**src/rtl/parking.sv**
```systemverilog
`default_nettype none
// parking: car-park occupancy counter driven by an outer (a) and inner (b) beam sensor.
// Entry a,ab,b,clear adds one car; exit b,ab,a,clear removes one; count saturates at 0 and CAPACITY.
module parking #(
    parameter int CAPACITY = 255
) (
    input  logic       clk,
    input  logic       reset,
    input  logic       a,
    input  logic       b,
    output logic [7:0] count
);

    localparam logic [7:0] CAP = 8'(CAPACITY);

    typedef enum logic [2:0] {
        IDLE  = 3'd0,
        EN_A  = 3'd1,
        EN_AB = 3'd2,
        EN_B  = 3'd3,
        EX_B  = 3'd4,
        EX_BA = 3'd5,
        EX_A  = 3'd6,
        WAIT  = 3'd7
    } state_t;

    logic       a_meta;
    logic       a_sync;
    logic       b_meta;
    logic       b_sync;
    logic [1:0] pat;
    logic       inc;
    logic       dec;
    state_t     state;
    state_t     next_state;

    // Raw sensors are asynchronous; two flops each before the FSM sees them.
    always_ff @(posedge clk or negedge reset) begin
        if (!reset) begin
            a_meta <= 1'b0;
            a_sync <= 1'b0;
            b_meta <= 1'b0;
            b_sync <= 1'b0;
        end else begin
            a_meta <= a;
            a_sync <= a_meta;
            b_meta <= b;
            b_sync <= b_meta;
        end
    end

    assign pat = {a_sync, b_sync};

    always_ff @(posedge clk or negedge reset) begin
        if (!reset) begin
            state <= IDLE;
        end else begin
            state <= next_state;
        end
    end

    always_comb begin
        next_state = state;
        inc        = 1'b0;
        dec        = 1'b0;
        case (state)
            IDLE: begin
                case (pat)
                    2'b10:   next_state = EN_A;
                    2'b01:   next_state = EX_B;
                    2'b11:   next_state = WAIT;
                    default: next_state = IDLE;
                endcase
            end
            EN_A: begin
                case (pat)
                    2'b11:   next_state = EN_AB;
                    2'b00:   next_state = IDLE;
                    2'b01:   next_state = WAIT;
                    default: next_state = EN_A;
                endcase
            end
            EN_AB: begin
                case (pat)
                    2'b01:   next_state = EN_B;
                    2'b10:   next_state = EN_A;
                    2'b00:   next_state = IDLE;
                    default: next_state = EN_AB;
                endcase
            end
            EN_B: begin
                case (pat)
                    2'b11:   next_state = EN_AB;
                    2'b10:   next_state = WAIT;
                    2'b00: begin
                        next_state = IDLE;
                        inc        = 1'b1;
                    end
                    default: next_state = EN_B;
                endcase
            end
            EX_B: begin
                case (pat)
                    2'b11:   next_state = EX_BA;
                    2'b00:   next_state = IDLE;
                    2'b10:   next_state = WAIT;
                    default: next_state = EX_B;
                endcase
            end
            EX_BA: begin
                case (pat)
                    2'b10:   next_state = EX_A;
                    2'b01:   next_state = EX_B;
                    2'b00:   next_state = IDLE;
                    default: next_state = EX_BA;
                endcase
            end
            EX_A: begin
                case (pat)
                    2'b11:   next_state = EX_BA;
                    2'b01:   next_state = WAIT;
                    2'b00: begin
                        next_state = IDLE;
                        dec        = 1'b1;
                    end
                    default: next_state = EX_A;
                endcase
            end
            WAIT: begin
                if (pat == 2'b00) begin
                    next_state = IDLE;
                end
            end
            default: next_state = IDLE;
        endcase
    end

    // Out-of-range updates are dropped so the count never wraps.
    always_ff @(posedge clk or negedge reset) begin
        if (!reset) begin
            count <= 8'd0;
        end else if (inc && (count != CAP)) begin
            count <= count + 8'd1;
        end else if (dec && (count != 8'd0)) begin
            count <= count - 8'd1;
        end
    end

endmodule
`default_nettype wire

```
**config.mk**
```make
export PLATFORM = asap7
export DESIGN_NAME = parking
export DESIGN_NICKNAME = d
export VERILOG_FILES = /design/src/rtl/parking.sv
export SDC_FILE = /design/constraint.sdc
export NUM_CORES = 1
export LEC_CHECK = 0
export BUFFER_PORTS_ARGS = -buffer_cell BUFx4_ASAP7_75t_R
export CORE_UTILIZATION = 59
export CORNER = TC
export CTS_BUF_LIST = BUFx2_ASAP7_75t_R
export CTS_CLUSTER_DIAMETER = 20
export DETAILED_ROUTE_END_ITERATION = 10
export HOLD_SLACK_MARGIN = 2.0
export PLACE_DENSITY = 0.82
export SLEW_MARGIN = 10
export SYNTH_ARGS = -nofsm -noshare
export SYNTH_HDL_FRONTEND = slang
export SYNTH_SLANG_ARGS = --single-unit
```
**constraint.sdc**
```tcl
# times in ps, capacitances in fF
create_clock -name clk -period 488 [get_ports clk]
set_clock_uncertainty 10 [all_clocks]
set_input_delay 48.8 -clock clk [delete_from_list [all_inputs] [get_ports clk]]
set_output_delay 48.8 -clock clk [all_outputs]
set_load 1 [all_outputs]
```
Word-level counts from Yosys, hierarchy flattened
Cells that the tools add are included.
{"block": "op_classes", "mux": 14, "n_eq_ne": 12, "reduce_logical": 6, "n_div": 0, "n_addsub": 2, "bitwise_logic": 0, "shifts": 0, "n_lt_le_gt_ge": 0, "n_mul": 0}
{"op": "$pmux 3 s3", "count": 6}
{"op": "$pmux 3 s8", "count": 1}
{"op": "$mux 8", "count": 2}
{"op": "$eq 3x3->1 const B", "count": 4}
{"op": "$add 8x1->8 const B", "count": 1}
{"op": "$ne 8x8->1 const B", "count": 1}
{"op": "$reduce_bool 8->1", "count": 1}
{"op": "$sub 8x1->8 const B", "count": 1}
{"op": "$eq 3x2->1 const B", "count": 2}
{"op": "$pmux 2 s3", "count": 1}
{"op": "$eq 2x2->1 const B", "count": 2}
{"op": "$eq 3x1->1 const B", "count": 1}
{"op": "$logic_not 3->1", "count": 1}
{"op": "$mux 1", "count": 3}
{"op": "$mux 3", "count": 1}
{"op": "$eq 2x1->1 const B", "count": 1}
{"op": "$logic_and 1x1->1", "count": 2}
{"op": "$logic_not 2->1", "count": 1}
{"op": "$ne 2x2->1 const B", "count": 1}
{"op": "$reduce_bool 2->1", "count": 1}
{"block": "totals", "ff_bits": 15, "inputBits": 4, "romBits": 0, "mem_count": 0, "output_inout_bits": 8, "latchBits": 0, "wordCells": 40, "mem_bits_rw": 0}

Longest topological paths before layout
Gate-level depths: netlist of the first run.
{"block": "logic_depth", "ltp_word": 6, "mapped_depth": 11, "ltp_nobuf": 10}

Worst setup path after synthesis of the first run
Ideal clock, no wire load.
{"block": "synth_path", "path_kind": "flip-flop to flip-flop", "from": "reg count[4]", "to": "reg count[6]", "required_time_ps": 449.7, "path_stages_with_launch": 11, "arrival_ps": 383.3, "period_less_slack_ps": 421.6, "setup_slack_ps": 66.4, "n_path_buf": 0, "path_cell_list": "DFFASRHQNx1 OR5x1 OR4x2 AND2x4 INVx1 FAx1 OR5x1 INVx1 AND3x1 OA22x2 XNOR2x1"}
{"block": "synth_via", "elab_chain_len": 3, "elab_cells_between_ends": 9, "cone_classes": "add/sub (2); eq/ne (1); mux (2); reduce/logical (4)"}
{"element": "start, declared", "line": "11", "text": "output logic [7:0] count"}
{"element": "start signal, assigned", "line": "143", "text": "count <= count + 8'd1;"}
{"element": "start signal, assigned", "line": "145", "text": "count <= count - 8'd1;"}
{"element": "$sub 8x1->8, or another cell as far along", "line": "145"}
{"element": "$mux 8, or another cell as far along", "line": "144", "text": "end else if (dec && (count != 8'd0)) begin"}
{"element": "$mux 8 or $reduce_bool 2->1 (tied branches)"}
Several ways; a longest one is shown, not always the timed one. The select of a mux whose other input is x is not followed.
A chain may end at the register's enable or synchronous reset.

Worst setup path after layout of the first run
{"block": "layout_path", "from": "reg count[5]", "to": "reg count[6]"}
The elaborated chain is that of the path after synthesis.

==> impl_metrics.tcl, run 1 <==
set metrics [dict create \
    fp.dieW_um 6.80 \
    reg2reg_slack_ps 56 \
    wl_per_cell_um 1.46 \
    maxCapViolations 0 \
    critical_path_class "reg -> reg" \
    synth_seq_cells 15 \
    synth_warnings 1 \
    clock-sinks 15 \
    tritoncts "done" \
    cts_buffer_depth 2 \
    irDropWorstVdd_uv 3480 \
    setup-violations-final 0 \
    leakagePower_nw 11.2 \
    yosysSeqAreaShare_pct 41.8 \
    power_density_mw_per_mm2 9600 \
    rsz0062_at_grt "false" \
    port_buffers 11 \
    drive_gt1_share_pct 26.8 \
    max_stage_delay_ps 81 \
    start_util_pct 62.4 \
    crit_path_top_delay_cell "DFFASRHQNx1" \
    grt_pass1_wl_um 401 \
    cp-start-kind "flip-flop" \
    postSynthCellCount 96 \
    cp_max_fo 6 \
    path_delay_family "simple AND/OR/NAND/NOR gates" \
    synth_cell_type_count 29 \
    setup_tns_ps 0 \
    fp.dieH_um 6.80 \
    grt_pass1_vias 917 \
    nFillCells 100 \
    antenna_left 0 \
    cp_num_buf_inv 2 \
    totalWireLength_um 235 \
    core_um2 21.8 \
    outcome "finished, final reports clean" \
    clockRootBuffer "BUFx2" \
    final_max_slew_viol_count 0 \
    num_io_pins 12 \
    vias 1001 \
    max-slew-margin-rel_pct 76.1 \
    critPathRequiredTime_ps 502 \
    fin_crit_sh_pct 88.6 \
    path_cells "OR5x1 -> OR4x2 -> AND2x4 -> INVx1 -> FAx1 -> OR5x1 -> INVx1 -> AND3x1 -> OA22x2 -> XNOR2x1" \
    drc 0 \
    gr-total-overflow 0 \
    fin_util_pct 76.7 \
    numCtsBuffers 3 \
    grtUsageTotal_pct 7.08 \
    clkLatencyLatePin_ps 43 \
    grt_max_degree 16 \
    drt-initial-drc-count 25 \
    syn-mean-instance-area_um2 0.142 \
    first_pass_iters 2 \
    area_delta_synth_final_pct 22.9 \
    max_freq_mhz 2310 \
    crit_arrival_ps 447 \
    cts_resized 0 \
    die-area_um2 46.3 \
    vias_per_cell 6.22 \
    hpwlAfterDp_um 183 \
    worstMarginPinSlew_ps 76.3 \
    htreeDepth 1 \
    n_antenna_cell 0 \
    rows 17 \
    synth_area_um2 13.6 \
    final_nets 133 \
    place_congestion 0.541 \
    hp-class "in -> async" \
    clk_pin_slew_ps 27 \
    end_kind "flip-flop" \
    hold_viol 0 \
    min_period_ps 432 \
]
==> cell families (layout without fill, tap and decap cells) <==
logic type / after synthesis / in the layout / synth area share [%]
adder cells (fa/ha/maj): 1 / 1 / 1.50
AO/OA/AOI/OAI: 22 / 22 / 17.7
other: 1 / 15 / 0.322
flip-flops: 15 / 15 / 41.8
AND/OR/NAND/NOR: 27 / 27 / 22.1
buffers and inverters: 24 / 41 / 9.22
XOR/XNOR: 6 / 6 / 7.40
==> worst paths after layout <==
check / from / end / cells after the start
setup / recovery: count[5] / count[6] / 10
hold / removal: reset / count[0] / 2
setup reg to reg: count[5] / count[6] / 10
hold reg to reg: b_meta / b_sync / 1
max in group asynchronous: reset / state[0] / 2
min in group clk: a / a_meta / 2
==> power breakdown <==
| part | internal (mW) | switching (mW) | leakage, nW |
|---|---|---|---|
| combinational | 0.0422 | 0.0405 | 8.36 |
| clock | 0.00834 | 0.0111 | 0.273 |
| sequential | 0.0460 | 0.0124 | 2.58 |
| total | 0.0965 | 0.0640 | 11.2 |
==> layer usage <==
metal	track usage, %	wire, µm	up-vias
M7	0	0	-
M6	0	0	0
M1	-	-	374
M5	2.34	6	0
M2	15.9	75	536
M4	2.48	29	10
M3	14.0	123	81
==> layout by cell type, fill, tap and decap left out, types with 2 or more instances in the layout <==
cell type / Yosys / routed
DFFASRHQNx1: 15 / 15
BUFx3: 1 / 3
TIEHIx1: 1 / 15
AND3x1: 8 / 8
AOI22x1: 2 / 2
XNOR2x1: 3 / 3
AO32x1: 2 / 2
OA22x2: 2 / 2
NOR2x1: 3 / 3
BUFx4: 0 / 11
AO21x1: 10 / 10
OR5x1: 3 / 3
AND4x2: 2 / 2
XNOR2x2: 3 / 3
AND5x1: 4 / 4
INVx1: 20 / 20
OA21x2: 2 / 2
AOI21x1: 2 / 2
BUFx2: 2 / 7
==> layout make-up <==
| type | count | area (µm²) | area share [%] |
|---|---|---|---|
| flip-flops and latches | 15 | 5.69 | 34.0 |
| tie cells | 15 | 0.656 | 3.92 |
| inverters | 20 | 0.875 | 5.23 |
| repair buffers | 17 | 1.60 | 9.59 |
| clock buffers | 4 | 0.292 | 1.74 |
| well taps | 34 | 0.991 | 5.93 |
| multi-input cells | 56 | 6.62 | 39.6 |
==> registers in the layout, summed over array words and instances (netlist names) <==
signal / flops
a_meta: 1
state: 3
b_sync: 1
count: 8
a_sync: 1
b_meta: 1
==> metrics by stage <==
stage / setup slack [ps] / power [mW] / area, µm² / hold slack [ps] / instances
3_5_place_dp: 57.8 / 0.141 / 16.2 / 38.5 / 154
3_3_place_gp: 61.6 / 0.140 / 16.2 / 37.2 / 154
6_report: 55.6 / 0.161 / 16.7 / 8.74 / 161
4_1_cts: 58.6 / 0.160 / 16.7 / 9.26 / 161
2_1_floorplan: 66.4 / 0.118 / 14.2 / 17.6 / 110
5_1_grt: 41.4 / 0.167 / 16.7 / 7.49 / 161
==> worst reg2reg max path, stage by stage (launching register included) <==
cell and delay (ps):
DFFASRHQNx1 81, OR5x1 57, OR4x2 58, AND2x4 28
INVx1 13, FAx1 33, OR5x1 54, INVx1 10
AND3x1 24, OA22x2 25, XNOR2x1 22
==> synth_stat cells, drive strengths merged <==
cell	count	area share (%)
DFFASRHQN	15	42
NAND3	1	1.2
OR4	2	1.6
INV	20	6.4
AND3	8	5.1
BUF	4	2.8
AO21	10	6.4
AOI22	2	2.1
AND5	5	5.6
AO32	2	1.7
OAI22	1	1.1
AND4	2	1.7
AND2	2	1.7
NOR2	3	1.9
NAND2	1	0.64
OA22	2	2.1
AOI21	2	1.7
XNOR2	6	7.4
AO22	1	0.96
TIEHI	1	0.32
OR5	3	2.6
FA	1	1.5
OA21	2	1.5
==> what timing repair did <==
item,4_1_cts,5_1_grt
setup buffers,0,0
hold endpoints to repair,17,0
hold buffers,3,0
Power figures use the tool's default switching activity.
==> run 2, diff against run 1 <==
CORE_UTILIZATION = 60   (was 59)
GPL_TIMING_DRIVEN = 0   (was unset)
PLACE_DENSITY = 0.83   (was 0.82)
clock period = 560 ps   (was 488 ps; I/O delays follow)
==> run 2 against run 1 <==
Effect of this change:
- non-clock buffer count decreased by 1
- hold slack got worse by 0.37 ps
- die area decreased by 1.2%
- first-iteration DRC count increased to 3.4 times the previous value
- critical endpoint unchanged
- total power decreased by 13%
- critical path type unchanged
- sequential power decreased by 11%
- via count decreased by 0.80%
==> impl_metrics.tcl, run 2 (synthesis gave the netlist of run 1 again) <==
set metrics [dict create \
    numCtsBuffers 3 \
    mostFrequentLayoutCell "INVx1" \
    drt-initial-drc-count 84 \
    start_util_pct 63.1 \
    first_pass_iters 3 \
    nFillCells 112 \
    multi_input_area_um2 6.62 \
    setup_ws_ps 113 \
    cts_buffer_depth 2 \
    drc 0 \
    grt_pass1_wl_um 387 \
    totalWireLength_um 222 \
    fp.dieH_um 6.76 \
    clock-sinks 15 \
    grt_max_degree 16 \
    fp.dieW_um 6.76 \
    drive_gt1_share_pct 26.2 \
    cp_max_fo 8 \
    max-slew-margin-rel_pct 74.3 \
    power_mw 0.139 \
    fin_util_pct 77.4 \
    wl_per_cell_um 1.39 \
    final_max_slew_viol_count 0 \
    rows 17 \
    grt_use_m3_pct 12.9 \
    power_density_mw_per_mm2 8320 \
    hold_viol 0 \
    fin_crit_sh_pct 79.8 \
    critPathRequiredTime_ps 574 \
    place_ws_ps 119 \
    tritoncts "done" \
    hpwlAfterDp_um 167 \
    rsz0062_at_grt "false" \
    setup-violations-final 0 \
    n_antenna_cell 0 \
    clk_pin_slew_ps 27 \
    worstMarginPinSlew_ps 82.2 \
    use_m4_pct 2.31 \
    outcome "finished, final reports clean" \
    critical_path_class "reg -> reg" \
    leakagePower_nw 11.2 \
    maxCapViolations 0 \
    grt_pass1_vias 899 \
    die-area_um2 45.7 \
    crit_arrival_ps 461 \
    place_congestion 0.492 \
    clkLatencyLatePin_ps 43 \
    htreeDepth 1 \
    num_io_pins 12 \
    grtUsageTotal_pct 6.87 \
    max_freq_mhz 2240 \
    setup_tns_ps 0 \
    min_period_ps 447 \
    hp-class "in -> reg" \
    largest-register "count" \
    clockRootBuffer "BUFx2" \
    vias_per_cell 6.21 \
    cts_setup_buffers 0 \
    top_regs "count: 8 flops, state: 3 flops" \
    port_buffers 11 \
    grt.busiest_layer "M2" \
    final_nets 132 \
    m2_usage_pct 16.4 \
    gr-total-overflow 0 \
    regArea_um2 5.69 \
    cp-start-kind "flip-flop" \
    largest_reg_flops 8 \
    core_um2 21.6 \
    final_cell_mix "20 x INVx1, 15 x DFFASRHQNx1, 15 x TIEHIx1" \
    antenna_left 0 \
    end_kind "flip-flop" \
    irDropWorstVdd_uv 2500 \
    area_delta_synth_final_pct 22.7 \
    vias 993 \
]
-- run 2: changes by cell type in the layout (fill, tap and decap cells not counted) --
| cell | previous run | this run |
|---|---|---|
| BUFx3 | 3 | 1 |
| BUFx6f | 0 | 1 |
-- run 2: final timing paths --
check / start / to / slack [ps] / cells after the start
worst max register to register: count[4] / count[6] / 113 / 10
min in group asynchronous: reset / count[0] / 16 / 2
worst max-delay path: count[4] / count[6] / 113 / 10
worst min register to register: a_meta / a_sync / 37 / 1
max in group asynchronous: reset / state[0] / 506 / 2
worst min-delay path: a / a_meta / 8 / 1
-- run 2: cell type report --
class,count,area share (%)
Buffer,4,2.27
Clock buffer,4,1.75
Inverter,20,5.24
Multi-Input combinational cell,56,39.7
Sequential cell,15,34.1
Tap cell,34,5.94
Tie cell,15,3.93
Timing Repair Buffer,12,7.16
-- run 2: through the flow --
stage	hold slack, ps	instance area (µm²)	instances
3_5_place_dp	37.8	16.3	155
2_1_floorplan	24.8	14.2	110
3_3_place_gp	37.4	16.3	155
6_report	8.37	16.7	160
4_1_cts	8.01	16.7	160
5_1_grt	6.21	16.7	160
-- run 2: worst max-delay path, cell delays in order, from the launching register on --
cell	delay [ps]
DFFASRHQNx1	89
OR5x1	58
OR4x2	58
AND2x4	28
INVx1	13
FAx1	35
OR5x1	54
INVx1	10
AND3x1	24
OA22x2	25
XNOR2x1	21
-- run 2: where the power goes --
| group | leakage, nW | internal, mW | switching [mW] | total, mW |
|---|---|---|---|---|
| Sequential | 2.58 | 0.0401 | 0.0115 | 0.0516 |
| Clock | 0.273 | 0.00726 | 0.00976 | 0.0170 |
| Combinational | 8.36 | 0.0366 | 0.0337 | 0.0703 |
-- run 2: what timing repair did --
item,4_1_cts,5_1_grt
hold buffers,1,0
endpoints found under the hold margin,7,0
resized for setup,0,0
-- run 2: per-layer routing --
| layer | wire length, µm | vias to the layer above |
|---|---|---|
| M1 | - | 374 |
| M7 | 0 | - |
| M4 | 26 | 10 |
| M6 | 0 | 0 |
| M3 | 110 | 57 |
| M5 | 5 | 0 |
| M2 | 79 | 552 |
==> run 3, diff against run 2 <==
CORE_UTILIZATION = 59   (was 60)
PLACE_DENSITY = 0.82   (was 0.83)
clock period = 450 ps   (was 560 ps; I/O delays follow)
==> run 3 against run 2 <==
Effect of this change:
- sequential power rose by 23%
- sequential share of layout area fell by 0.61 points
- non-clock buffer count rose by 4
- clock power rose by 22%
- utilization rose by 0.52 points
- worst setup slack got worse by 100 ps
- total power rose by 27%
- highest routed layer unchanged
==> impl_metrics.tcl, run 3 (synthesis gave the netlist of run 1 again) <==
set metrics [dict create \
    mostFrequentLayoutCell "INVx1" \
    final_nets 136 \
    area_delta_synth_final_pct 25.0 \
    core_um2 21.8 \
    leakagePower_nw 11.6 \
    p_int_mw 0.106 \
    n_antenna_cell 0 \
    grt_pass1_wl_um 409 \
    cp-start-kind "flip-flop" \
    place_congestion 0.518 \
    htreeDepth 1 \
    totalWireLength_um 231 \
    cts_resized 0 \
    rows 17 \
    vias 978 \
    clk_pin_slew_ps 29 \
    clkLatencyLatePin_ps 43 \
    finalHoldWorstSlack_ps 3.89 \
    nFillCells 109 \
    seq_power_share_pct 36.1 \
    irDropWorstVdd_uv 3740 \
    crit_arrival_ps 456 \
    outcome "finished, final reports clean" \
    worstMarginPinSlew_ps 79.0 \
    port_buffers 11 \
    cts_buffer_depth 2 \
    antenna_left 0 \
    fp.dieW_um 6.80 \
    routed.top_layer "M5" \
    top_regs "count: 8 flops, state: 3 flops" \
    numCtsBuffers 3 \
    rr_startpoint "count[5]" \
    p_sw_share_pct 40.1 \
    power_density_mw_per_mm2 10400 \
    hold_viol 0 \
    hpwlAfterDp_um 176 \
    power.switching_mw 0.0708 \
    fin_crit_sh_pct 98.0 \
    fin_util_pct 77.9 \
    min_period_ps 441 \
    maxCapViolations 0 \
    drive_gt1_share_pct 28.5 \
    grt_max_degree 16 \
    largest_reg_flops 8 \
    die-area_um2 46.3 \
    dr_wl_m4_um 23 \
    setup_tns_ps 0 \
    final_max_slew_viol_count 0 \
    rsz0062_at_grt "false" \
    hp-class "in -> async" \
    largest-register "count" \
    cp_max_fo 6 \
    clkPwrFrac_pct 11.8 \
    end_kind "flip-flop" \
    critical_path_class "reg -> reg" \
    grt_pass1_vias 929 \
    max_freq_mhz 2270 \
    fin_cells 164 \
    drt-initial-drc-count 31 \
    fp.dieH_um 6.80 \
    gr-total-overflow 0 \
    vias_per_cell 5.96 \
    critPathRequiredTime_ps 465 \
    tritoncts "done" \
    crit_path_start "count[5]" \
    dp_cells 155 \
    m2_length_um 77 \
    max-slew-margin-rel_pct 75.3 \
    drc 0 \
    wl_per_cell_um 1.41 \
    setup_ws_ps 9.20 \
    start_util_pct 62.4 \
    setup-violations-final 0 \
    final_cell_mix "20 x INVx1, 15 x DFFASRHQNx1, 15 x TIEHIx1" \
    place_ws_ps 6.28 \
    clock-sinks 15 \
    grtUsageTotal_pct 6.99 \
    num_io_pins 12 \
    share_comb_of_total_power_pct 52.2 \
    first_pass_iters 3 \
    clockRootBuffer "BUFx2" \
    m3_length_um 125 \
]
[run 3: critical path, stage by stage, from the launching register on]
cell and delay [ps]:
DFFASRHQNx1 82, OR5x1 58, OR4x2 59, AND2x4 29
INVx1 13, FAx1 34, OR5x1 55, INVx1 10
AND3x1 24, OA22x2 25, XNOR2x1 21
[run 3: area by class of cell]
| type | count | area [µm²] | area share [%] |
|---|---|---|---|
| clock inverter | 1 | 0.0583 | 0.343 |
| clock buffer | 3 | 0.219 | 1.29 |
| buffer | 4 | 0.379 | 2.23 |
| tap | 34 | 0.991 | 5.83 |
| sequential | 15 | 5.69 | 33.4 |
| multi-input combinational | 56 | 6.62 | 38.9 |
| tie | 15 | 0.656 | 3.86 |
| timing repair buffer | 16 | 1.52 | 8.92 |
| inverter | 20 | 0.875 | 5.15 |
[run 3: power by group through the flow]
stage	Combinational [mW]	Sequential [mW]	Clock (mW)
finish	0.0921	0.0637	0.0208
floorplan	0.0651	0.0633	0
CTS	0.0875	0.0645	0.0207
detailed placement	0.0868	0.0657	0
global route	0.0967	0.0645	0.0216
global placement	0.0853	0.0651	0
[run 3: path summary, 6_finish.rpt]
check / depth (start not counted) / to / slack, ps
setup / recovery: 10 / count[6] / 9
hold / removal: 2 / count[1] / 4
setup reg to reg: 10 / count[6] / 9
hold reg to reg: 1 / a_sync / 36
max in group asynchronous: 2 / b_sync / 408
min in group clk: 2 / a_meta / 12
[run 3: routing by layer]
metal  vias to the layer above  GRT usage, %
M7                           -             0
M6                           0             0
M5                           0          1.56
M4                           8          2.29
M3                          65          13.9
M2                         522          16.4
M1                         383             -
[run 3: stage by stage]
stage / cell area [µm²] / power, mW
finish: 17.0 / 0.177
global route: 17.0 / 0.183
CTS: 16.8 / 0.173
detailed placement: 16.3 / 0.152
global placement: 16.3 / 0.150
floorplan: 14.2 / 0.128
[run 3: what timing repair did]
| item | CTS | global route |
|---|---|---|
| hold buffers | 3 | 0 |
| setup buffers | 0 | 2 |
| endpoints found under the setup margin | 0 | 1 |
| endpoints found under the hold margin | 17 | 0 |
